### src/rtl/dili_pkg.sv
`default_nettype none
// =============================================================================
// Module   : dili_pkg
// Purpose  : Shared Dilithium stream types and field-width constants.
// Revision : 1.0
// =============================================================================
package dili_pkg;

    typedef enum logic [1:0] {
        IDLE = 2'd0,
        RUN  = 2'd1,
        DONE = 2'd2
    } dili_state_e;

    localparam int DILI_MAXW = 20;
    localparam int DILI_N    = 256;

    localparam int W_T1  = 10;
    localparam int W_T0  = 13;
    localparam int W_Z   = 20;
    localparam int W_ETA = 3;
    localparam int W_W1  = 6;

endpackage
`default_nettype wire

### src/rtl/dili_bit_unpacker.sv
`default_nettype none
// =============================================================================
// Module   : dili_bit_unpacker
// Purpose  : Slices a byte stream LSB-first into fixed-width fields for the
//            HWDILI coefficient decoder. Macro UNPACK_BYTECNT_EN adds byte_cnt.
// Revision : 1.0
// =============================================================================
module dili_bit_unpacker
    import dili_pkg::*;
#(
    parameter int pMAXW = DILI_MAXW,
    parameter int pBUFW = 32,
    parameter int pCNTW = 9
) (
    input  logic             clk,
    input  logic             rst,
    input  logic             start,
    input  logic [4:0]       cfg_width,
    input  logic [pCNTW-1:0] cfg_count,
    output logic             busy,
    output logic             done,
    output logic             err_cfg,
    input  logic [7:0]       in_data,
    input  logic             in_valid,
    output logic             in_ready,
    output logic [pMAXW-1:0] out_data,
    output logic             out_valid,
    input  logic             out_ready,
`ifdef UNPACK_BYTECNT_EN
    output logic [15:0]      byte_cnt,
`endif
    output logic             out_last
);

    localparam int BCW = $clog2(pBUFW + 1);
    localparam int RBW = pCNTW + 5;

    localparam logic [1:0] ST_IDLE = IDLE;
    localparam logic [1:0] ST_RUN  = RUN;
    localparam logic [1:0] ST_DONE = DONE;
    localparam logic [4:0] MAXW5   = 5'(pMAXW);

    logic [1:0]       state;
    logic [pBUFW-1:0] bit_buf;
    logic [BCW-1:0]   bitcnt;
    logic [4:0]       width_q;
    logic [pCNTW-1:0] count_q;
    logic [pCNTW-1:0] load_cnt;
    logic [RBW-1:0]   rem_bits;

    logic             cfg_legal;
    logic             accept;
    logic             fire;
    logic             load;
    logic [pMAXW-1:0] field_mask;
    logic [pBUFW-1:0] buf_shift;
    logic [pBUFW-1:0] buf_next;
    logic [BCW-1:0]   cnt_shift;
    logic [BCW-1:0]   cnt_next;

    assign cfg_legal  = (cfg_width != 5'd0) && (cfg_width <= MAXW5) && (cfg_count != '0);
    // rem_bits gates intake so no byte beyond the last field is ever taken
    assign in_ready   = (state == ST_RUN) && (bitcnt <= BCW'(pBUFW - 8)) && (rem_bits != '0);
    assign accept     = in_valid && in_ready;
    assign fire       = out_valid && out_ready;
    assign load       = (state == ST_RUN) && (bitcnt >= BCW'(width_q)) &&
                        (load_cnt != count_q) && (!out_valid || out_ready);
    assign field_mask = ~({pMAXW{1'b1}} << width_q);
    assign busy       = (state == ST_RUN);
    assign done       = (state == ST_DONE);

    always_comb begin
        buf_shift = load ? (bit_buf >> width_q) : bit_buf;
        cnt_shift = load ? (bitcnt - BCW'(width_q)) : bitcnt;
        buf_next  = buf_shift;
        cnt_next  = cnt_shift;
        if (accept) begin
            buf_next = buf_shift | (pBUFW'(in_data) << cnt_shift);
            cnt_next = cnt_shift + BCW'(8);
        end
    end

    always_ff @(posedge clk or posedge rst) begin
        if (rst) begin
            state     <= ST_IDLE;
            bit_buf   <= '0;
            bitcnt    <= '0;
            width_q   <= '0;
            count_q   <= '0;
            load_cnt  <= '0;
            rem_bits  <= '0;
            err_cfg   <= 1'b0;
            out_data  <= '0;
            out_valid <= 1'b0;
            out_last  <= 1'b0;
        end else begin
            case (state)
                ST_IDLE: begin
                    if (start) begin
                        if (cfg_legal) begin
                            state    <= ST_RUN;
                            width_q  <= cfg_width;
                            count_q  <= cfg_count;
                            load_cnt <= '0;
                            bit_buf  <= '0;
                            bitcnt   <= '0;
                            rem_bits <= RBW'(cfg_width) * RBW'(cfg_count);
                            err_cfg  <= 1'b0;
                        end else begin
                            err_cfg  <= 1'b1;
                        end
                    end
                end
                ST_RUN: begin
                    bit_buf <= buf_next;
                    bitcnt  <= cnt_next;
                    if (accept) begin
                        rem_bits <= (rem_bits > RBW'(8)) ? (rem_bits - RBW'(8)) : '0;
                    end
                    if (load) begin
                        out_data  <= bit_buf[pMAXW-1:0] & field_mask;
                        out_valid <= 1'b1;
                        out_last  <= (load_cnt == (count_q - pCNTW'(1)));
                        load_cnt  <= load_cnt + pCNTW'(1);
                    end else if (fire) begin
                        out_valid <= 1'b0;
                        out_last  <= 1'b0;
                    end
                    // padding bits left after the final field are dropped here
                    if (fire && out_last) begin
                        state   <= ST_DONE;
                        bit_buf <= '0;
                        bitcnt  <= '0;
                    end
                end
                ST_DONE: state <= ST_IDLE;
                default: state <= ST_IDLE;
            endcase
        end
    end

`ifdef UNPACK_BYTECNT_EN
    always_ff @(posedge clk or posedge rst) begin
        if (rst) begin
            byte_cnt <= '0;
        end else if ((state == ST_IDLE) && start && cfg_legal) begin
            byte_cnt <= '0;
        end else if (accept && (byte_cnt != 16'hFFFF)) begin
            byte_cnt <= byte_cnt + 16'd1;
        end
    end
`endif

endmodule
`default_nettype wire
### config.mk
export PLATFORM = asap7
export DESIGN_NAME = dili_bit_unpacker
export DESIGN_NICKNAME = d
export VERILOG_FILES = /design/src/rtl/dili_pkg.sv /design/src/rtl/dili_bit_unpacker.sv
export SDC_FILE = /design/constraint.sdc
export NUM_CORES = 1
export LEC_CHECK = 0
export ABC_AREA = 1
export BUFFER_PORTS_ARGS = -buffer_cell BUFx2_ASAP7_75t_R
export CAP_MARGIN = 20
export CORE_MARGIN = 1
export CORE_UTILIZATION = 55
export CORNER = TC
export CTS_CLUSTER_DIAMETER = 50
export DETAILED_ROUTE_END_ITERATION = 8
export HOLD_SLACK_MARGIN = 8.0
export PLACE_DENSITY = 0.75
export SYNTH_ARGS = -nofsm -noshare
export SYNTH_HDL_FRONTEND = slang
export SYNTH_SLANG_ARGS = --single-unit
### constraint.sdc
# times in ps, capacitances in fF
create_clock -name clk -period 1545 [get_ports clk]
set_input_delay 309 -clock clk [delete_from_list [all_inputs] [get_ports clk]]
set_output_delay 309 -clock clk [all_outputs]
set_load 1 [all_outputs]
# Word-level counts from Yosys, hierarchy flattened
# Cells that the tools add are included.
[totals]
ff_bits = 100
inputBits = 27
out_inout_bits = 26
[op_classes]
add_sub_neg = 5
mul = 1
magnitude_cmp = 4
n_eq_ne = 9
shifts = 3
muxes = 29
n_bitwise = 3
n_reduce_logical = 26
[ops]
columns = ["cell", "n"]
rows = [
  ["two-way mux 32 bit", 5],
  ["one-hot mux 32 bit (2 select lines)", 1],
  ["two-way mux 14 bit", 4],
  ["bitwise OR 32 bit", 1],
  ["<< shifter 8 x 6 -> 32 bit", 1],
  [">> shifter 32 x 5 -> 32 bit", 1],
  ["two-way mux 6 bit", 5],
  ["one-hot mux 14 bit (2 select lines)", 1],
  ["two-way mux 9 bit", 3],
  ["bitwise AND 20 bit", 1],
  ["NOT 20 bit", 1],
  ["<< shifter 20 x 5 -> 20 bit (first input constant)", 1],
  ["one-hot mux 9 bit (2 select lines)", 1],
  ["> comparator 14 x 4 -> 1 bit (second input constant)", 1],
  ["multiplier 5 x 9 -> 14 bit", 1],
  ["nonzero test 14 bit", 1],
  ["subtractor 14 x 4 -> 14 bit (second input constant)", 1],
  ["one-hot mux 6 bit (2 select lines)", 1],
  ["logical AND 1 bit", 10],
  ["adder 9 x 1 -> 9 bit (second input constant)", 1],
  ["equality test 9 bit", 1],
  ["inequality test 9 bit", 1],
  ["AND reduction 3 bit", 3],
  ["nonzero test 9 bit", 1],
  ["20 further kinds", 32],
]

# Logic depth before layout (Yosys ltp)
# Gate-level depths: netlist of the first run.
[depth]
word_depth = 10
mapped_depth = 22
mapped_depth_nobuf = 19

# Least setup slack after synthesis of the first run
# OpenSTA, ideal clock, no wires.
[synth_path]
path_kind = "input-to-reg"
from = "input cfg_width[3]"
to = "register rem_bits[11]"
arrival_ps = 763.8
required_time_ps = 1516.6
setup_slack_ps = 752.7
cell_stages = 18
cell_sequence = "BUFx2 > AND2x2 > FAx1 > INVx1 > FAx1 > INVx1 > FAx1 > INVx1 > FAx1 > INVx1 > NAND3x1 > AO21x1 > INVx1 > AO21x1 > AO21x1 > AND2x2 > OR3x1 > AOI22x1"
[synth_between]
elab_chain_len = 5
[synth_lines]
columns = ["item", "line_no", "rtl"]
rows = [
  ["from (decl)", "dili_bit_unpacker.sv:18", "input logic [4:0] cfg_width,"],
  ["parallel branches: the longest is 5 deep, another holds multiplier 5 x 9 -> 14 bit", "n/a", ""],
  ["to (signal assigned)", "dili_bit_unpacker.sv:107", "rem_bits <= RBW'(cfg_width) * RBW'(cfg_count);"],
  ["to (signal assigned)", "dili_bit_unpacker.sv:118", "rem_bits <= (rem_bits > RBW'(8)) ? (rem_bits - RBW'(8)) : '0;"],
  ["to (decl)", "dili_bit_unpacker.sv:49", "logic [RBW-1:0] rem_bits;"],
]
# Several ways; the timed one is not identified. The select of a mux whose other input is x is not followed.
# A chain may end at the register's enable or synchronous reset.

# Worst setup path after layout of the first run
[layout_path]
from = "register width_q[0]"
to = "register bit_buf[12]"
[layout_between]
elab_chain_len = 10
[layout_lines]
columns = ["item", "line_no", "rtl"]
rows = [
  ["from (decl)", "dili_bit_unpacker.sv:46", "logic [4:0] width_q;"],
  ["from (signal assigned)", "dili_bit_unpacker.sv:102", "width_q <= cfg_width;"],
  ["greater-or-equal comparator 6 x 5 -> 1 bit", "dili_bit_unpacker.sv:66", "assign load = (state == ST_RUN) && (bitcnt >= BCW'(width_q)) &&"],
  ["logical AND 1 bit (2 in series)", "dili_bit_unpacker.sv:66", ""],
  ["logical AND 1 bit", "dili_bit_unpacker.sv:67", "(load_cnt != count_q) && (!out_valid || out_ready);"],
  ["two-way mux 6 bit", "dili_bit_unpacker.sv:74", "cnt_shift = load ? (bitcnt - BCW'(width_q)) : bitcnt;"],
  ["<< shifter 8 x 6 -> 32 bit", "dili_bit_unpacker.sv:78", "buf_next = buf_shift | (pBUFW'(in_data) << cnt_shift);"],
  ["bitwise OR 32 bit", "dili_bit_unpacker.sv:78", ""],
  ["two-way mux 32 bit (*)", "dili_bit_unpacker.sv:77", "if (accept) begin"],
  ["two-way mux 32 bit (*)", "dili_bit_unpacker.sv:130", "if (fire && out_last) begin"],
  ["one-hot mux 32 bit (2 select lines) (*)", "dili_bit_unpacker.sv:97", "case (state)"],
  ["to (signal assigned)", "dili_bit_unpacker.sv:115", "bit_buf <= buf_next;"],
  ["to (decl)", "dili_bit_unpacker.sv:44", "logic [pBUFW-1:0] bit_buf;"],
]
# Mark *: on every way between the ends. The rest lies on a longest branch, timed or not.

==> metrics.csv, run 1 <==
metric;value;unit
skew;6.741;ps
dieWidth;18.46;um
yosysTopAreaCellShare;25.45;%
cts_sinks;100;
cp.arrival;914;ps
synth_ff_type;DFFASRHQNx1;
ioPinCount;53;
async_flop_share;100.0;%
grt_pass1_wl;5358;um
gp_congestion;0.6559;
drt_iter0_drc;345;
grt_usage;12.07;%
period_share;55.91;%
outcome;completed;
worst_pin_slew;252.0;ps
register_area;37.91;um^2
dr_total_vias;11553;
cts_tree;built;
hp-class;flip-flop to flip-flop;
cts_hold_buf;0;
rows;60;
fillCellCount;1500;
slew_headroom;21.25;%
cts_resized;0;
setup_viol;0;
ctsRootBufferMaster;BUFx4;
insertion_delay;70;ps
critical_path_required;1595;ps
grt_pass1_vias;10282;
rsz0062_at_grt;false;
crit_path_max_fanout;56;
htreeDepth;3;
cts_buffers;9;
end_kind;flip-flop;
multi_input_area;97.51;um^2
cap_violations;0;
die_h;18.46;um
cts_buffer_depth;2;
min_period;863.7;ps
via_per_inst;7.656;
hpwlAfterDp;2611;um
antenna_cells;0;
worstSetupPathType;flip-flop to flip-flop;
yosysTopAreaCell;DFFASRHQNx1;
final_nets;1434;
tns;0;ps
cts_setup_buffers;0;
die_area;340.7;um^2
synth_cell_type_count;41;
final_hold_viol_count;0;
fmax;1158;MHz
wl;3401;um
yosysSeqAreaShare;25.45;%
netlist_top_cells_area;DFFASRHQNx1, AO21x1, OAI21x1;
clkSlewWorstSetupHoldPaths;32;ps
areaGrowthSynthToFinish;6.058;%
core_area;265.9;um^2
io_buffers;52;
drc;0;
start_kind;flip-flop;
wl_per_cell;2.254;um
syn_area;149.0;um^2
dr.pass1.iters;4;
start_util;56.02;%
grt-ovfl-total;0;
drive_gt1_share;20.23;%
syn-instance-count;1280;
ant_nets;0;
grt_max_degree;73;
synth_seq_cells;100;
slew_violations;0;
syn_avg_cell_area;0.1164;um^2
synth_warnings;1;
[worst paths after layout]
kind,start,end,slack [ps],cells past startpoint
setup / recovery,width_q[0]$_DFFE_PP0P_,bit_buf[12]$_DFFE_PP0P_,681,21
hold / removal,rem_bits[1]$_DFFE_PP0P_,rem_bits[1]$_DFFE_PP0P_,56,1
setup reg to reg,width_q[0]$_DFFE_PP0P_,bit_buf[12]$_DFFE_PP0P_,681,21
hold reg to reg,rem_bits[1]$_DFFE_PP0P_,rem_bits[1]$_DFFE_PP0P_,56,1
max in group asynchronous,rst,out_last$_DFFE_PP0P_,1138,3
min in group asynchronous,rst,out_data[11]$_DFFE_PP0P_,247,2
[cell type report]
class | count | area share (%)
tie | 100 | 2.768
tap | 120 | 2.215
clock inverter | 7 | 0.5813
sequential | 100 | 23.99
clock buffer | 9 | 0.5813
multi-input combinational | 924 | 61.71
timing repair buffer | 60 | 2.842
inverter | 189 | 5.306
[cell families after synthesis]
group,Yosys count,synth area share [%]
other,1,0.02936
adder cells (fa/ha/maj),24,3.239
AO/OA/AOI/OAI,433,31.71
flip-flops,100,25.45
AND/OR/NAND/NOR,428,26.30
XOR/XNOR,39,4.208
buffers and inverters,255,9.072
[layout by cell type (no fill, tap or decap), types with 6 or more instances in the layout]
cell type,Yosys,routed
OA21x2,37,37
AOI21x1,78,78
XOR2x2,24,24
OAI21x1,98,98
AO32x1,12,12
DFFASRHQNx1,100,100
AO22x1,15,15
OR3x1,14,14
OA22x2,8,8
TIEHIx1,1,100
AND3x1,53,53
NAND3x1,10,10
OA211x2,11,11
BUFx4,0,9
FAx1,23,23
AOI22x1,13,13
BUFx2,55,52
INVx1,184,182
BUFx3,7,8
AND2x2,93,93
NOR2x1,112,112
NAND2x1,121,121
OAI22x1,13,13
INVx2,5,6
XNOR2x2,14,14
AO21x1,144,144
[synth_stat cells, types with 15 or more instances]
cell and n:
AND2x2 93, AND3x1 53, AO21x1 144, AO22x1 15
AOI21x1 78, BUFx2 55, DFFASRHQNx1 100, FAx1 23
INVx1 184, NAND2x1 121, NOR2x1 112, OA21x2 37
OAI21x1 98, XOR2x2 24
[flip-flops by register name (all words and copies together) (netlist names)]
| signal | cells |
|---|---|
| out_valid | 1 |
| out_last | 1 |
| state | 2 |
| width_q | 5 |
| load_cnt | 9 |
| err_cfg | 1 |
| bitcnt | 6 |
| out_data | 20 |
| rem_bits | 14 |
| count_q | 9 |
| bit_buf | 32 |
[stage by stage]
step / setup slack [ps] / std cells / instance area (um^2) / hold slack [ps] / util, %
final: 681.3 / 1509 / 158.0 / 56.35 / 59.41
after global routing: 645.0 / 1509 / 158.0 / 57.95 / 59.41
after CTS: 675.6 / 1509 / 158.0 / 55.97 / 59.41
after detailed placement: 684.6 / 1493 / 156.2 / 57.50 / 58.72
after global placement: 701.0 / 1493 / 156.2 / 55.82 / 58.72
after floorplan: 752.7 / 1379 / 153.3 / 53.50 / -
[layer usage]
metal | global-route usage, % | vias up | wire (um)
M2 | 28.81 | 6420 | 1198
M5 | 1.637 | 2 | 48
M1 | - | 4278 | -
M4 | 2.395 | 71 | 388
M7 | 0 | - | 0
M3 | 25.73 | 782 | 1764
M6 | 0 | 0 | 1
[worst max-delay path, stage by stage (launching register included)]
cell	delay, ps
DFFASRHQNx1	60
BUFx3	70
INVx1	113
NAND2x1	50
OA21x2	31
OAI22x1	15
FAx1	35
INVx1	20
NOR2x1	21
OAI21x1	28
INVx2	16
OAI21x1	22
BUFx3	60
NAND2x1	33
NAND2x1	52
INVx2	60
NOR2x1	35
NOR3x1	26
NAND2x1	15
NAND2x1	30
AOI21x1	15
OAI21x1	18
Power of run 1 is left out: the tool's default activity adds up to more than one toggle a clock period on the data nets, which glitch-free logic cannot reach.
==> run 2, diff against run 1 <==
Settings changed: ABC_AREA 1 to 0, PLACE_DENSITY 0.75 to 0.78.
Clock period 1545 ps to 710 ps, I/O delays scaled along.
==> run 2 against run 1 <==
Against the previous run:
- wire length fell by 6.1%
- non-clock buffer count rose by 25
- design area fell by 5.5%
- sequential cell count did not move
- sequential share of layout area rose by 1.4 points
- via count fell by 4.2%
- highest routed layer is now M7
- synthesized area fell by 7.6%
- count of clock-buffer cells in the layout rose by 1
==> metrics.csv, run 2 <==
metric;value;unit
gp_congestion;0.6334;
peakVddDrop;0.004567;V
drive_gt1_share;37.25;%
areaGrowthSynthToFinish;8.363;%
drt-m2-wl;1044;um
start_util;55.77;%
outcome;completed;
syn-instance-count;1104;
die_area;317.7;um^2
final_nets;1272;
mostFrequentLayoutCell;INVx1;
io_buffers;52;
rsz0062_at_grt;false;
synth_ff_type;DFFASRHQNx1;
drt_iter0_drc;393;
ioPinCount;53;
grt_max_degree;95;
grt_usage;11.89;%
dr.pass1.iters;4;
dr_wl_m3;1720;um
final_hold_viol_count;0;
cts_hold_buf;0;
critical_path_required;777;ps
fin_area;149.2;um^2
yosysSeqAreaShare;27.52;%
tns;0;ps
cp.arrival;727;ps
ant_nets;0;
die_h;17.82;um
power_density;11700;nW/um^2
grt_pass1_wl;4947;um
yosysTopAreaCellShare;27.52;%
cts_tree;built;
dpl_cell_area;146.3;um^2
worstSetupPathType;input port to flip-flop;
cts_sinks;100;
period_share;93.03;%
yosysTopAreaCell;DFFASRHQNx1;
ctsRootBufferMaster;BUFx4;
rows;58;
worst_pin_slew;220.7;ps
cts_buffer_depth;2;
skew;8.108;ps
yosys-top-cells-count;INVx1, DFFASRHQNx1, AO21x1;
netlist_top_cells_area;DFFASRHQNx1, OA211x2, AO21x1;
fmax;1514;MHz
hp-class;flip-flop to flip-flop;
slew_violations;0;
clkSlewWorstSetupHoldPaths;35;ps
grt-ovfl-total;0;
mostFrequentLayoutCells;INVx1, DFFASRHQNx1, TIEHIx1;
slew_headroom;31.03;%
hpwlAfterDp;2409;um
setup_viol;0;
cts_buffers;9;
largest_reg_flops;32;
wl_per_cell;2.378;um
synth_cell_type_count;44;
htreeDepth;3;
cts_setup_buffers;0;
cts_resized;0;
grt_pass1_vias;9620;
via_per_inst;8.242;
min_period;660.5;ps
dieWidth;17.82;um
largest_register;bit_buf;
start_kind;input port;
core_area;246.9;um^2
drc;0;
insertion_delay;72;ps
power_leakage;0.1070;uW
antenna_cells;0;
synth_warnings;1;
syn_area;137.7;um^2
cap_violations;0;
wl;3193;um
crit_path_max_fanout;5;
end_kind;flip-flop;
synth_seq_cells;100;
dr_total_vias;11069;
async_flop_share;100.0;%
syn_avg_cell_area;0.1247;um^2
yosysMostFrequentCell;INVx1;
route.m4.wl;321;um
reg_top3;bit_buf (32), out_data (20), rem_bits (14);
run 2: cell types whose count changed in the layout (fill, tap and decap cells not counted), moves of 19 or more:
cell     previous run  this run
AO21x1            144        98
AOI21x1            78        13
NAND2x1           121        59
AO32x1             12        33
INVx1             182       108
OR3x1              14        52
BUFx3               8        30
OA211x2            11        76
NOR2x1            112        13
OA21x2             37        76
OAI21x1            98        28
XNOR2x2            14        33
run 2: worst paths after layout:
path,slack (ps),endpoint,cells past startpoint,from
min reg2reg,54,out_data[11]$_DFFE_PP0P_,1,out_data[11]$_DFFE_PP0P_
max reg2reg,119,bit_buf[16]$_DFFE_PP0P_,11,width_q[3]$_DFFE_PP0P_
max,49,rem_bits[11]$_DFFE_PP0P_,18,cfg_count[1]
max in group asynchronous,455,rem_bits[3]$_DFFE_PP0P_,3,rst
min in group asynchronous,106,out_data[10]$_DFFE_PP0P_,2,rst
min,54,out_data[11]$_DFFE_PP0P_,1,out_data[11]$_DFFE_PP0P_
run 2: per-layer routing:
layer | share of wire (%) | track usage (%) | vias up
M2 | 33 | 26.45 | 6131
M6 | 0 | 0 | 2
M5 | 3.1 | 3.272 | 4
M1 | - | - | 4054
M3 | 54 | 25.98 | 786
M7 | 0.25 | 0.2646 | -
M4 | 10 | 1.833 | 92
run 2: final cells by class:
type                            count  area [um^2]
Sequential cell                   100        37.91
Clock buffer                       10       0.9914
Tie cell                          100        4.374
Fill cell                        1379        97.69
Timing Repair Buffer               85        7.203
Multi-Input combinational cell    816        89.19
Clock inverter                      6        1.341
Tap cell                          116        3.383
Inverter                          110        4.855
run 2: power by group:
part	internal (uW)	total [uW]	switching [uW]
Clock	31.4	99.3	67.9
Sequential	252	330	77.6
Combinational	644	1320	673
run 2: critical path: stages:
cell and delay (ps):
BUFx2 17, AND2x2 24, FAx1 45, INVx1 23, FAx1 54, INVx1 23
FAx1 82, INVx1 23, FAx1 30, MAJx2 39, MAJx2 31, MAJx2 30
MAJx2 32, OA21x2 25, OA21x2 25, OAI22x1 15, XNOR2x2 39, AO221x1 28
run 2: logic make-up (layout without fill, tap and decap cells):
| kind of cell | count (synthesis) | after routing | synth area share (%) |
|---|---|---|---|
| simple gates | 343 | 343 | 22.37 |
| other cells | 1 | 100 | 0.03176 |
| xor+xnor | 52 | 52 | 6.108 |
| compound gates | 380 | 380 | 31.07 |
| flops | 100 | 100 | 27.52 |
| buf+inv | 187 | 211 | 7.770 |
| fa+ha+maj | 41 | 41 | 5.124 |
run 2: metrics by stage:
stage	hold slack, ps	power [uW]	setup slack [ps]	cells	utilization (%)
6_report	54.28	1747	49.47	1343	60.44
5_1_grt	56.56	1799	27.68	1343	60.44
4_1_cts	54.77	1723	52.42	1341	60.18
3_5_place_dp	56.71	1625	-23.68	1325	59.23
3_3_place_gp	56.45	1617	-3.321	1325	59.23
2_1_floorplan	54.76	1480	0.8005	1203	-
(Power assumes the default switching activity.)
